<file path="src/rtl/mac_os_transmitter.sv">
// rtl/mac_os_transmitter.sv - MAC-side TS1/TS2/SKP ordered-set and logical-idle symbol generator
// One symbol per clock; a launched set always runs to completion before the next decision.
module mac_os_transmitter #(
  parameter int SKP_INTERVAL = 1180,
  parameter int CTR_W        = 16
) (
  input  logic             clk_i,
  input  logic             reset_n_i,
  input  logic             tx_enable_i,
  input  logic [1:0]       os_sel_i,
  input  logic [7:0]       link_num_i,
  input  logic             link_pad_i,
  input  logic [7:0]       lane_num_i,
  input  logic             lane_pad_i,
  input  logic [7:0]       n_fts_i,
  input  logic [7:0]       data_rate_id_i,
  input  logic [7:0]       train_ctl_i,
  input  logic             ctr_clr_i,
  output logic [7:0]       txdata_o,
  output logic             txdatak_o,
  output logic             en_n_o,
  output logic             os_start_o,
  output logic             os_done_o,
  output logic [1:0]       os_type_o,
  output logic             skp_pending_o,
  output logic [CTR_W-1:0] ts1_sent_ctr_o,
  output logic [CTR_W-1:0] ts2_sent_ctr_o
);

  localparam logic [7:0] SYM_COM  = 8'hBC;
  localparam logic [7:0] SYM_PAD  = 8'hF7;
  localparam logic [7:0] SYM_SKP  = 8'h1C;
  localparam logic [7:0] SYM_TS1  = 8'h4A;
  localparam logic [7:0] SYM_TS2  = 8'h45;
  localparam logic [7:0] SYM_IDLE = 8'h00;
  localparam int               SKP_W    = $clog2(SKP_INTERVAL);
  localparam logic [SKP_W-1:0] SKP_LAST = SKP_W'(SKP_INTERVAL - 1);

  typedef enum logic [1:0] {ST_EIDLE, ST_LIDLE, ST_TS, ST_SKP} state_e;

  state_e           state_q, state_d;
  logic [3:0]       idx_q, idx_d;
  logic             ts2_q, ts2_d;
  logic [7:0]       link_q, link_d, lane_q, lane_d;
  logic             link_pad_q, link_pad_d, lane_pad_q, lane_pad_d;
  logic [7:0]       nfts_q, nfts_d, rate_q, rate_d, tc_q, tc_d;
  logic [SKP_W-1:0] skp_cnt_q, skp_cnt_d;
  logic             skp_pend_q, skp_pend_d;
  logic [CTR_W-1:0] ts1_ctr_q, ts1_ctr_d, ts2_ctr_q, ts2_ctr_d;
  logic [7:0]       txdata_q, txdata_d;
  logic             txdatak_q, txdatak_d, en_n_q, en_n_d;
  logic             os_start_q, os_start_d, os_done_q, os_done_d;
  logic [1:0]       os_type_q, os_type_d;
  logic             set_last, decide, launch_skp;

  always_comb begin
    state_d    = state_q;
    idx_d      = idx_q + 4'd1;
    ts2_d      = ts2_q;
    link_d     = link_q;
    lane_d     = lane_q;
    link_pad_d = link_pad_q;
    lane_pad_d = lane_pad_q;
    nfts_d     = nfts_q;
    rate_d     = rate_q;
    tc_d       = tc_q;
    skp_cnt_d  = skp_cnt_q;
    skp_pend_d = skp_pend_q;
    ts1_ctr_d  = ts1_ctr_q;
    ts2_ctr_d  = ts2_ctr_q;
    txdata_d   = SYM_IDLE;
    txdatak_d  = 1'b0;
    en_n_d     = 1'b0;
    os_start_d = 1'b0;
    os_done_d  = 1'b0;
    os_type_d  = 2'd0;
    launch_skp = 1'b0;
    set_last   = ((state_q == ST_TS) && (idx_q == 4'd15)) ||
                 ((state_q == ST_SKP) && (idx_q == 4'd3));
    decide     = (state_q == ST_EIDLE) || (state_q == ST_LIDLE) || set_last;

    // Fields are captured only here so mid-set input changes cannot leak into a set.
    if (decide) begin
      idx_d      = 4'd0;
      link_d     = link_num_i;
      lane_d     = lane_num_i;
      link_pad_d = link_pad_i;
      lane_pad_d = lane_pad_i;
      nfts_d     = n_fts_i;
      rate_d     = data_rate_id_i;
      tc_d       = train_ctl_i;
      if (!tx_enable_i) begin
        state_d = ST_EIDLE;
      end else if (skp_pend_q) begin
        state_d    = ST_SKP;
        launch_skp = 1'b1;
      end else if ((os_sel_i == 2'd1) || (os_sel_i == 2'd2)) begin
        state_d = ST_TS;
        ts2_d   = os_sel_i[1];
      end else begin
        state_d = ST_LIDLE;
      end
    end

    case (state_d)
      ST_EIDLE: en_n_d = 1'b1;
      ST_SKP: begin
        txdata_d   = (idx_d == 4'd0) ? SYM_COM : SYM_SKP;
        txdatak_d  = 1'b1;
        os_start_d = (idx_d == 4'd0);
        os_done_d  = (idx_d == 4'd3);
        os_type_d  = 2'd3;
      end
      ST_TS: begin
        os_start_d = (idx_d == 4'd0);
        os_done_d  = (idx_d == 4'd15);
        os_type_d  = ts2_d ? 2'd2 : 2'd1;
        case (idx_d)
          4'd0: begin
            txdata_d  = SYM_COM;
            txdatak_d = 1'b1;
          end
          4'd1: begin
            txdata_d  = link_pad_d ? SYM_PAD : link_d;
            txdatak_d = link_pad_d;
          end
          4'd2: begin
            txdata_d  = lane_pad_d ? SYM_PAD : lane_d;
            txdatak_d = lane_pad_d;
          end
          4'd3:    txdata_d = nfts_d;
          4'd4:    txdata_d = rate_d;
          4'd5:    txdata_d = tc_d;
          default: txdata_d = ts2_d ? SYM_TS2 : SYM_TS1;
        endcase
      end
      default: ;
    endcase

    // Only one SKP can be owed; a later expiry while pending just re-sets the same flag.
    if (state_q == ST_EIDLE) begin
      skp_cnt_d  = '0;
      skp_pend_d = 1'b0;
    end else begin
      if (launch_skp) skp_pend_d = 1'b0;
      if (skp_cnt_q == SKP_LAST) begin
        skp_cnt_d  = '0;
        skp_pend_d = 1'b1;
      end else begin
        skp_cnt_d = skp_cnt_q + SKP_W'(1);
      end
    end

    if (ctr_clr_i) begin
      ts1_ctr_d = '0;
      ts2_ctr_d = '0;
    end else if ((state_d == ST_TS) && (idx_d == 4'd15)) begin
      if (!ts2_d && (ts1_ctr_q != '1)) ts1_ctr_d = ts1_ctr_q + CTR_W'(1);
      if (ts2_d && (ts2_ctr_q != '1))  ts2_ctr_d = ts2_ctr_q + CTR_W'(1);
    end
  end

  always_ff @(posedge clk_i or negedge reset_n_i) begin
    if (!reset_n_i) begin
      state_q    <= ST_EIDLE;
      idx_q      <= 4'd0;
      ts2_q      <= 1'b0;
      link_q     <= 8'h00;
      lane_q     <= 8'h00;
      link_pad_q <= 1'b0;
      lane_pad_q <= 1'b0;
      nfts_q     <= 8'h00;
      rate_q     <= 8'h00;
      tc_q       <= 8'h00;
      skp_cnt_q  <= '0;
      skp_pend_q <= 1'b0;
      ts1_ctr_q  <= '0;
      ts2_ctr_q  <= '0;
      txdata_q   <= SYM_IDLE;
      txdatak_q  <= 1'b0;
      en_n_q     <= 1'b1;
      os_start_q <= 1'b0;
      os_done_q  <= 1'b0;
      os_type_q  <= 2'd0;
    end else begin
      state_q    <= state_d;
      idx_q      <= idx_d;
      ts2_q      <= ts2_d;
      link_q     <= link_d;
      lane_q     <= lane_d;
      link_pad_q <= link_pad_d;
      lane_pad_q <= lane_pad_d;
      nfts_q     <= nfts_d;
      rate_q     <= rate_d;
      tc_q       <= tc_d;
      skp_cnt_q  <= skp_cnt_d;
      skp_pend_q <= skp_pend_d;
      ts1_ctr_q  <= ts1_ctr_d;
      ts2_ctr_q  <= ts2_ctr_d;
      txdata_q   <= txdata_d;
      txdatak_q  <= txdatak_d;
      en_n_q     <= en_n_d;
      os_start_q <= os_start_d;
      os_done_q  <= os_done_d;
      os_type_q  <= os_type_d;
    end
  end

  assign txdata_o       = txdata_q;
  assign txdatak_o      = txdatak_q;
  assign en_n_o         = en_n_q;
  assign os_start_o     = os_start_q;
  assign os_done_o      = os_done_q;
  assign os_type_o      = os_type_q;
  assign skp_pending_o  = skp_pend_q;
  assign ts1_sent_ctr_o = ts1_ctr_q;
  assign ts2_sent_ctr_o = ts2_ctr_q;

endmodule
</file>
<file path="config.mk">
export PLATFORM = ihp-sg13g2
export DESIGN_NAME = mac_os_transmitter
export DESIGN_NICKNAME = d
export VERILOG_FILES = /design/src/rtl/mac_os_transmitter.sv
export SDC_FILE = /design/constraint.sdc
export NUM_CORES = 1
export LEC_CHECK = 0
export ABC_CLOCK_PERIOD_IN_PS = 1900
export BUFFER_PORTS_ARGS = -buffer_cell sg13g2_buf_2
export CAP_MARGIN = 25
export CORE_UTILIZATION = 40
export DETAILED_ROUTE_END_ITERATION = 10
export GPL_ROUTABILITY_DRIVEN = 0
export PLACE_DENSITY = 0.66
export SLEW_MARGIN = 20
export SYNTH_ARGS = -nofsm -noshare
export SYNTH_HDL_FRONTEND = slang
export SYNTH_SLANG_ARGS = --single-unit
</file>
<file path="constraint.sdc">
create_clock -name clk_i -period 1.9 [get_ports clk_i]
set_input_delay 0.095 -clock clk_i [delete_from_list [all_inputs] [get_ports clk_i]]
set_output_delay 0.095 -clock clk_i [all_outputs]
set_load 0.05 [all_outputs]
</file>
==> results of run 1 <==
## power by group through the flow
stage | Combinational [mW] | Sequential, mW | Clock, mW
finish | 2.31 | 4.27 | 1.91
global route | 2.53 | 4.31 | 2.03
CTS | 2.32 | 4.27 | 1.95
detailed placement | 2.27 | 4.29 | 0
global placement | 2.25 | 4.28 | 0
floorplan | 1.55 | 4.37 | 0
## through the flow
stage,power (mW),instances,instance area (um2)
floorplan,5.92,498,9450
global placement,6.53,606,10400
detailed placement,6.56,606,10400
CTS,8.53,642,11400
global route,8.88,647,11500
finish,8.49,647,11500
## synthesized netlist by cell type, types with 18 or more instances
master    count  area, um2
mux2_1       50        907
inv_1        22        120
a21oi_1      27        245
xnor2_1      23        334
buf_1        19        138
nand3_1      20        181
nor3_1       18        163
nand2_1      21        152
dfrbpq_1    107       5240
nor2_1       51        370
## cells by family after synthesis
family                 Yosys count  synth area share
multiplexers                    51            0.0982
XOR/XNOR                        30            0.0461
AND/OR/NAND/NOR                193             0.188
AO/OA/AOI/OAI                   64            0.0712
buffers and inverters           53            0.0415
flip-flops                     107             0.555
## layer usage
metal | track usage | vias up
Metal5 | 0 | -
Metal1 | - | 2126
Metal3 | 0.111 | 43
Metal2 | 0.177 | 1851
Metal4 | 0.00138 | 0
## state kept, by name (all words and copies together), names as in the netlist, 4 cells and up
name and count:
ts1_sent_ctr_o 16, skp_cnt_q 11, tc_q 8, rate_q 8, txdata_o 8, link_q 8
nfts_q 8, idx_q 4, ts2_sent_ctr_o 16, lane_q 8
## worst min-delay path by stage
stage / end / depth (start not counted) / startpoint / slack, ps
after global placement: link_q[7] / 2 / link_num_i[7] / 290
after CTS: tc_q[7] / 2 / train_ctl_i[7] / 0.2
final: nfts_q[3] / 2 / n_fts_i[3] / 10
after floorplan: en_n_o / 0 / reset_n_i / 190
after detailed placement: lane_q[7] / 2 / lane_num_i[7] / 290
after global routing: rate_q[4] / 2 / data_rate_id_i[4] / 1
## cell type report
type                            count  share of cell area
Clock inverter                      5             0.00237
Inverter                           22              0.0104
Sequential cell                   107               0.456
Multi-Input combinational cell    338               0.332
Clock buffer                       17              0.0652
Timing Repair Buffer              158               0.134
## worst reg2reg max path, stage by stage, from the launching register on
cell      delay (ps)
dfrbpq_1         180
buf_1            170
inv_1            160
a21o_1           230
buf_1            180
buf_1            140
nor3_1           110
nor2_1            70
a221oi_1         210
a21oi_1          100
==> summary.md, run 1 <==
| Metric | Value |
|---|---|
| Final antenna-violating net count | `0` |
| Die Span X | `between 150 and 200 um` |
| Starting Density | `0.408` |
| Worst-path clk slew | `30 ps` |
| Multi-input logic area | `0.00381 mm2` |
| RSZ-0062 raised after global routing | `false` |
| Die height | `189 um` |
| Syn_nets | `546` |
| Delay-heaviest family, CP | `buffers and inverters` |
| Share of layout cells above drive strength 1 | `0.187` |
| FILL cells | `1315` |
| Area of the core | `roughly 0.023 mm2` |
| Critical R2R Launch | `state_q[1]` |
| Drt wl/cell | `28.3 um` |
| Setup CP Type | `flip-flop to flip-flop` |
| CTS max path bufs | `2` |
| Crit-path slowest cell | `a21o_1` |
| DRT iter0 DRCs | `202` |
| Worst slew pin tran | `352 ps` |
| CP peak stage delay | `about 230 ps` |
| ANT cells | `0` |
| Die Area | `0.0356 mm2` |
| Aggregate global-route resource usage | `0.0706` |
| Logic pwr share | `0.272` |
| Routed wire length | `about 18 mm` |
| Lkg Pwr | `802 nW` |
| Rows | `40` |
| Total global routing overflow | `0` |
| Hold_buf cts | `14` |
| Peak Freq | `591 MHz` |
| Initial DRT Pass Iterations | `4` |
| Sequential Area | `approximately 0.0052 mm2` |
| Nets | `692` |
| I/O pin cnt | `95` |
| Reg2Reg Depth | `9` |
| FF-to-FF End | `txdata_o[0]` |
| Count of state elements after synthesis | `107` |
| Metal4 wire length | `about 320 um` |
| Max-fanout violation count | `1` |
| Crit share post-route | `0.890` |
| Setup TNS Final | `0 ps` |
| Syn_area_per_cell | `19.0 um2` |
| Post-CTS setup repair buffer count | `0` |
| Vias in the first global route | `4393` |
| Tmin final | `1690 ps` |
| Antenna violations before repair | `0` |
| Seq pwr share | `0.503` |
| Clock insertion delay at the later pin of the skew report | `300 ps` |
| Inserted Clock Buffers | `17` |
| Worst-path cell chain | `buf_1 -> inv_1 -> a21o_1 -> buf_1 -> buf_1 -> nor3_1 -> nor2_1 -> a221oi_1 -> a21oi_1` |
| Vias per inst | `6.21` |
| Setup ws final | `209 ps` |
| Most frequent cells in the layout | `dfrbpq_1 (107), buf_2 (96), nor2_1 (51)` |
| Final setup fails | `0` |
| Post-synth cell types | `34` |
| Worst clock skew | `approximately 5.6 ps` |
| Most common cell after layout, fill and taps aside | `dfrbpq_1` |
| Register area share after synthesis | `0.555` |
| Hold crit path type | `primary input to flip-flop` |
| Max_cap viols | `0` |
| Worst setup path start | `state_q[1]` |
| CTS tree | `built` |
| CP startpoint kind | `flip-flop` |
| Pre-CTS WS | `approximately 240 ps` |
| Max-slew headroom | `0.860` |
| Number of buffers and inverters on the critical path | `4` |
| P_sw | `2.11 mW` |
| Htree depth | `4` |
| Clock network power share | `0.225` |
| Metal3 WL post-DR | `~8.3 mm` |
| Post-route DRC violation count | `0` |
| Hold Worst Slack | `14.0 ps` |
| Status | `complete, but fails checks` |
| Final hold violations | `0` |
| Switching power share of the total | `0.248` |
| Area delta synth->final | `21.7%` |
| Reg2reg setup slack | `between 200 and 250 ps` |
| Port bufs | `94` |
| Final HPWL DP | `14.1 mm` |
| Power Density | `738 mW/mm2` |
| Post-cts gate resize count | `0` |
| Worst VDD drop | `10.9 mV` |
| Well-Tap Cells | `0` |
| Routed Metal2 length | `9.65 mm` |
| CP arrival | `1860 ps` |
| Clock root cell | `buf_8` |
| Synth Flop Type | `dfrbpq_1` |
| First-pass GRT wire length | `29.1 mm` |
| Worst EP required | `2070 ps` |
| Max layer used | `Metal4` |
| Clock sink count | `107` |
| Most frequent CP cell | `buf_1` |
| Internal | `6.38 mW` |
| Failing checks | `max-fanout violations` |
| Cell area after synthesis | `0.00945 mm2` |
| Syn. warnings | `1` |
| Total number of vias | `4020` |
| Largest net degree at the start of global routing | `17` |
| Critical path fanouts, max | `8` |
| CP Capture Type | `flip-flop` |
| Cells after Synth | `498` |
| Layout Utilization | `0.496` |
| Critical Path End | `txdata_o[0]` |
| Slew Viols, Final | `0` |
| WP depth | `9` |
(Power assumes the default switching activity.)
==> run 2, diff against run 1 <==
--- a/config.mk
+++ b/config.mk
@@ -5,13 +5,14 @@
 export SDC_FILE = /design/constraint.sdc
 export NUM_CORES = 1
 export LEC_CHECK = 0
-export ABC_CLOCK_PERIOD_IN_PS = 1900
+export ABC_AREA = 1
+export ABC_CLOCK_PERIOD_IN_PS = 1400
 export BUFFER_PORTS_ARGS = -buffer_cell sg13g2_buf_2
 export CAP_MARGIN = 25
 export CORE_UTILIZATION = 40
 export DETAILED_ROUTE_END_ITERATION = 10
 export GPL_ROUTABILITY_DRIVEN = 0
-export PLACE_DENSITY = 0.66
+export PLACE_DENSITY_LB_ADDON = 0.1
 export SLEW_MARGIN = 20
 export SYNTH_ARGS = -nofsm -noshare
 export SYNTH_HDL_FRONTEND = slang
==> constraint.sdc (replaced) <==
create_clock -name clk_i -period 1.4 [get_ports clk_i]
set_input_delay 0.07 -clock clk_i [delete_from_list [all_inputs] [get_ports clk_i]]
set_output_delay 0.07 -clock clk_i [all_outputs]
set_load 0.05 [all_outputs]
==> run 2 against run 1 <==
  * The run ends with max-fanout violations, negative setup slack unresolved
  * Sequential share of layout area down 5.8 points
  * Register-to-register slack worse by 360 ps
  * Core utilization grew 7.5 points
  * Final cell count increased by 38%
  * Clock power is 41% higher
  * Cell area rose by 15%
  * Maximum frequency is 9.3% higher
  * Routed wire length increased by 11%
  * Largest power group unchanged
  * Sequential power rose by 35%
  * First-iteration DRC count decreased by 22%
==> summary.md, run 2 <==
| Metric | Value |
|---|---|
| Most common cell after layout, fill and taps aside | `buf_1` |
| Count of state elements after synthesis | `~110` |
| Share of the synthesized area in the top cell type | `0.557` |
| Commonest cells post-synth | `dfrbpq_1 (107), nand2_1 (100), nor2_1 (66)` |
| Largest net degree at the start of global routing | `17` |
| Reg2Reg Depth | `14` |
| Setup ws final | `-147 ps` |
| Routed wire length | `20.4 mm` |
| Die height | `188 um` |
| Top cell type by total area after synthesis | `dfrbpq_1` |
| Vias per inst | `~5.3` |
| CP arrival | `approximately 1700 ps` |
| RSZ-0062 raised after global routing | `true` |
| DP Cell Count | `803` |
| Clock sink count | `107` |
| Final antenna-violating net count | `0` |
| Crit share post-route | `1.11` |
| Well-Tap Cells | `0` |
| Most frequent cells in the layout | `buf_1 (146), buf_2 (119), dfrbpq_1 (96)` |
| Htree depth | `4` |
| Setup CP Type | `flip-flop to flip-flop` |
| Critical R2R Launch | `idx_q[1]` |
| Max-fanout violation count | `1` |
| Worst VDD drop | `8.34 mV` |
| Hold Path Origin | `n_fts_i[0]` |
| I/O pin cnt | `95` |
| Antenna violations before repair | `0` |
| Die Span X | `188 um` |
| Register area share after synthesis | `0.557` |
| Compound-gate portion of the synthesized area | `0.0470` |
| Main combinational cell family by area after synthesis | `simple AND/OR/NAND/NOR gates` |
| CP Capture Type | `flip-flop` |
| Top-count cell post-synth | `dfrbpq_1` |
| Starting Density | `0.407` |
| Tmin final | `1550 ps` |
| Lkg Pwr | `705 nW` |
| Power Density | `947 mW/mm2` |
| Drt wl/cell | `around 23 um` |
| Worst clock skew | `around 8.6 ps` |
| Total number of vias | `4733` |
| Total global routing overflow | `0` |
| Syn_nets | `623` |
| Max-slew headroom | `0.903` |
| Slew Viols, Final | `0` |
| WHS Endpoint | `nfts_q[0]` |
| Area of the core | `0.0232 mm2` |
| Worst slew pin tran | `242 ps` |
| Aggregate global-route resource usage | `0.0776` |
| Cell area after synthesis | `0.00941 mm2` |
| Worst EP required | `1580 ps` |
| Final instance area | `0.0132 mm2` |
| Inserted Clock Buffers | `17` |
| Final setup fails | `42` |
| FF-to-FF End | `ts1_sent_ctr_o[2]` |
| Hold depth | `2` |
| Post-synth cell types | `29` |
| Final HPWL DP | `~15 mm` |
| Syn. warnings | `1` |
| Cells after Synth | `~580` |
| Rows | `40` |
| Xor/xnor share of the synthesized area | `0.00154` |
| Initial DRT Pass Iterations | `4` |
| First-pass GRT wire length | `32.0 mm` |
| ANT cells | `0` |
| Hold crit path type | `primary input to flip-flop` |
| CTS max path bufs | `2` |
| CP startpoint kind | `flip-flop` |
| Clock insertion delay at the later pin of the skew report | `about 300 ps` |
| Vias in the first global route | `4984` |
| Dpl cell area | `about 0.011 mm2` |
| Clock root cell | `buf_8` |
| Worst-path clk slew | `30 ps` |
| Non-filler cells, final | `893` |
| Failing checks | `max-fanout violations, negative setup slack` |
| Area delta synth->final | `40.6%` |
| CTS tree | `built` |
| Port bufs | `94` |
| Peak Freq | `~650 MHz` |
| Hold Worst Slack | `~22 ps` |
| Synth area leaders | `dfrbpq_1 (56%), nand2_1 (7.7%), mux2_1 (6.7%)` |
| Reg2reg setup slack | `-150 ps` |
| Syn_area_per_cell | `between 15 and 20 um2` |
| Critical path fanouts, max | `6` |
| Final hold violations | `0` |
| Max_cap viols | `0` |
| Simple-gate portion of the synthesized area | `0.270` |
| Status | `complete, but fails checks` |
| Share of layout cells above drive strength 1 | `0.254` |
| Nets | `a little over 900` |
| Synth Flop Type | `dfrbpq_1` |
| DRT iter0 DRCs | `158` |
| Die Area | `approximately 0.035 mm2` |
| Post-route DRC violation count | `0` |
| Mux share of post-synthesis cell area | `0.0675` |
-- run 2: cell count changes after synthesis, moves of 12 or more --
cell	previous run	this run
inv_1	22	63
mux2_1	50	35
nand2_1	21	100
nand3_1	20	46
nor2_1	51	66
nor3_1	18	38
nor4_1	13	1
xnor2_1	23	1
-- run 2: cells by family (layout without fill, tap and decap cells) --
logic type                Yosys count  count (layout)
muxes                              35              35
AOI/OAI and AO/OA                  45              45
and+or+nand+nor                   304             304
buffers and inverters              83             401
DFF                               107             107
xor gates and xnor gates            1               1
-- run 2: report_power, final --
group	internal, mW	total (mW)	switching, mW
Sequential	5.54	5.75	0.206
Clock	1.79	2.69	0.894
Combinational	1.96	4.09	2.13
-- run 2: how the worst max path moves through the flow --
stage               depth (start not counted)                 end               from  slack [ps]
global placement                           13  ts2_sent_ctr_o[14]           idx_q[2]        -210
finish                                     14   ts1_sent_ctr_o[2]           idx_q[1]        -150
floorplan                                  12  ts2_sent_ctr_o[10]  ts2_sent_ctr_o[1]        -210
detailed placement                         13  ts2_sent_ctr_o[14]           idx_q[2]        -260
CTS                                        14         txdata_o[2]           idx_q[1]        -140
global route                               11   ts1_sent_ctr_o[7]  ts1_sent_ctr_o[0]        -280
-- run 2: what timing repair did --
action                     in CTS  in global routing
setup endpoints to repair      41                 48
resized for setup              44                 31
hold endpoints to repair       30                  1
setup buffers                  24                 10
gates cloned                    0                  0
hold buffers                   29                  1
pin swaps                      35                 19
-- run 2: worst max-delay path, stage by stage, from the launching register on --
cell and delay [ps]:
dfrbpq_1 190, nand2_2 70, inv_2 40, nand3_1 80, o21ai_1 150, buf_2 140, nand3_1 90, a21oi_2 140
inv_2 60, nor2_2 80, nand2_2 130, buf_1 120, inv_4 40, nand2_1 50, nand2_1 40
-- run 2: final cells by class --
class,count,area (um2)
repair buffers,303,2960
inverters,67,392
multi-input cells,385,3780
clock buffers,26,815
fillers,1310,9920
clock inverters,5,27.2
flip-flops and latches,107,5260
-- run 2: per-layer routing --
metal   part of all wire  up-vias  routed length, um  global-route usage
Metal1                 -     2587                  -                   -
Metal2              0.55     2112              11100               0.193
Metal3              0.44       34               9050               0.125
Metal4            0.0096        0                196                   0
Metal5                 0        -                  0                   0
-- run 2: per-stage QoR --
stage,utilization,setup WS [ps],power [mW],TNS (ps)
after CTS,0.564,-138,12.5,-3130
after floorplan,-,-210,7.94,-5190
after detailed placement,0.489,-263,9.41,-8130
after global placement,0.489,-206,9.37,-5810
final,0.572,-147,12.5,-4380
after global routing,0.572,-277,13.2,-10000
==> run 3, diff against run 2 <==
--- a/config.mk
+++ b/config.mk
@@ -6,9 +6,10 @@
 export NUM_CORES = 1
 export LEC_CHECK = 0
 export ABC_AREA = 1
-export ABC_CLOCK_PERIOD_IN_PS = 1400
+export ABC_CLOCK_PERIOD_IN_PS = 1900
 export BUFFER_PORTS_ARGS = -buffer_cell sg13g2_buf_2
 export CAP_MARGIN = 25
+export CORE_MARGIN = 20
 export CORE_UTILIZATION = 40
 export DETAILED_ROUTE_END_ITERATION = 10
 export GPL_ROUTABILITY_DRIVEN = 0
==> constraint.sdc (replaced) <==
create_clock -name clk_i -period 1.9 [get_ports clk_i]
set_input_delay 0.095 -clock clk_i [delete_from_list [all_inputs] [get_ports clk_i]]
set_output_delay 0.095 -clock clk_i [all_outputs]
set_load 0.05 [all_outputs]
==> run 3 against run 2 <==
  * The flow finishes with violations (max-fanout violations)
  * Via count shrank 8.4%
  * Setup slack gained 290 ps
  * Final cell count shrank 15%
  * Core utilization shrank 5.3 points
  * Clock skew shrank 3.8 ps
  * Critical path depth shrank 3
  * First-iteration DRC count grew 29%
  * Critical endpoint is now txdata_o[6]
==> summary.md, run 3 (synthesized netlist as in run 2, its figures left out) <==
| Metric | Value |
|---|---|
| ANT cells | `0` |
| CP startpoint kind | `flip-flop` |
| Setup ws final | `146 ps` |
| CP arrival | `just under 2000 ps` |
| Worst VDD drop | `slightly above 9 mV` |
| Die Area | `around 0.037 mm2` |
| Reg2reg setup slack | `between 100 and 150 ps` |
| Worst-path clk slew | `30 ps` |
| Nets | `804` |
| Die height | `about 190 um` |
| Worst setup path start | `idx_q[0]` |
| Vias in the first global route | `4478` |
| Rows | `39` |
| Hold depth | `2` |
| Port bufs | `94` |
| Drt wl/cell | `approximately 25 um` |
| Most frequent cells in the layout | `dfrbpq_1 (107), buf_2 (102), nand2_1 (100)` |
| Final hold violations | `0` |
| Aggregate global-route resource usage | `0.0693` |
| Area of the core | `approximately 0.023 mm2` |
| Setup TNS Final | `0 ps` |
| Pre-CTS WS | `73.0 ps` |
| Crit share post-route | `0.923` |
| Max-fanout violation count | `1` |
| FF-to-FF End | `txdata_o[6]` |
| Clock root cell | `buf_8` |
| Clock insertion delay at the later pin of the skew report | `300 ps` |
| Max_cap viols | `0` |
| WHS Endpoint | `nfts_q[0]` |
| Hold Path Origin | `n_fts_i[0]` |
| Share of layout cells above drive strength 1 | `0.187` |
| Final setup fails | `0` |
| Total number of vias | `~4300` |
| Area delta synth->final | `24.3%` |
| Max-slew headroom | `0.861` |
| Final HPWL DP | `15.0 mm` |
| Worst slew pin tran | `348 ps` |
| Final instance area | `0.0117 mm2` |
| Slew Viols, Final | `0` |
| Largest net degree at the start of global routing | `17` |
| Lkg Pwr | `750 nW` |
| Total global routing overflow | `0` |
| Antenna violations before repair | `0` |
| Peak Freq | `between 500 and 600 MHz` |
| Clock sink count | `107` |
| I/O pin cnt | `95` |
| First-pass GRT wire length | `29.3 mm` |
| Tmin final | `1750 ps` |
| Critical R2R Launch | `idx_q[0]` |
| Die Span X | `193 um` |
| Well-Tap Cells | `0` |
| CTS max path bufs | `2` |
| Status | `complete, but fails checks` |
| Reg2Reg Depth | `11` |
| Hold crit path type | `primary input to flip-flop` |
| Most common cell after layout, fill and taps aside | `dfrbpq_1` |
| Worst clock skew | `just under 5 ps` |
| Starting Density | `0.417` |
| Routed wire length | `19.3 mm` |
| DRT iter0 DRCs | `204` |
| Initial DRT Pass Iterations | `4` |
| Dpl cell area | `0.0105 mm2` |
| Vias per inst | `between 5 and 6` |
| Critical path fanouts, max | `8` |
| CTS tree | `built` |
| Setup CP Type | `flip-flop to flip-flop` |
| Power Density | `721 mW/mm2` |
| Inserted Clock Buffers | `17` |
| CP Capture Type | `flip-flop` |
| Htree depth | `4` |
| Failing checks | `max-fanout violations` |
| Final antenna-violating net count | `0` |
| RSZ-0062 raised after global routing | `false` |
| Worst EP required | `2090 ps` |
| Total power | `between 8 and 9 mW` |
| Post-route DRC violation count | `0` |
-- run 3: timing repair --
action	CTS	global route
setup buffers	0	4
hold buffers	18	3
endpoints found under the hold margin	18	3
setup endpoints to repair	0	35
resized for setup	0	3
-- run 3: cell type report --
| class | instances | area (um2) |
|---|---|---|
| fillers | 1286 | 10900 |
| flip-flops and latches | 107 | 5240 |
| inverters | 67 | 376 |
| multi-input cells | 385 | 3640 |
| clock inverters | 5 | 27.2 |
| repair buffers | 178 | 1670 |
| clock buffers | 17 | 749 |
-- run 3: routing by layer --
metal / routed length, um / up-vias / part of all wire / GRT usage
Metal5: 0 / - / 0 / 0
Metal4: 254 / 0 / 0.013 / 0
Metal3: 8960 / 51 / 0.47 / 0.116
Metal2: 10100 / 1957 / 0.52 / 0.166
Metal1: - / 2329 / - / -
-- run 3: worst max-delay path by stage --
| stage | to | slack, ps | depth (start not counted) |
|---|---|---|---|
| finish | txdata_o[6] | 150 | 11 |
| detailed placement | txdata_o[3] | 70 | 11 |
| global route | txdata_o[5] | 10 | 14 |
| floorplan | ts2_sent_ctr_o[10] | 190 | 12 |
| global placement | txdata_o[3] | 150 | 11 |
| CTS | txdata_o[3] | 70 | 11 |
-- run 3: report_power, final --
part / internal, mW / switching, mW / total [mW]
registers: 4.08 / 0.157 / 4.23
logic: 0.932 / 1.35 / 2.28
clock network: 1.27 / 0.660 / 1.93
-- run 3: worst max-delay path, stage by stage (launching register included) --
cell      delay (ps)
dfrbpq_1         210
nand2_2           90
inv_1             70
nand3_1          100
o21ai_1          130
buf_2            130
buf_2            150
buf_1            230
mux2_1           220
o21ai_1          100
nand4_1          120
and2_1            90
-- run 3: per-stage QoR --
stage	util	cells	hold WS (ps)
floorplan	-	575	192
CTS	0.514	752	1.24
global placement	0.467	712	259
finish	0.518	759	7.95
global route	0.518	759	3.36
detailed placement	0.467	712	261
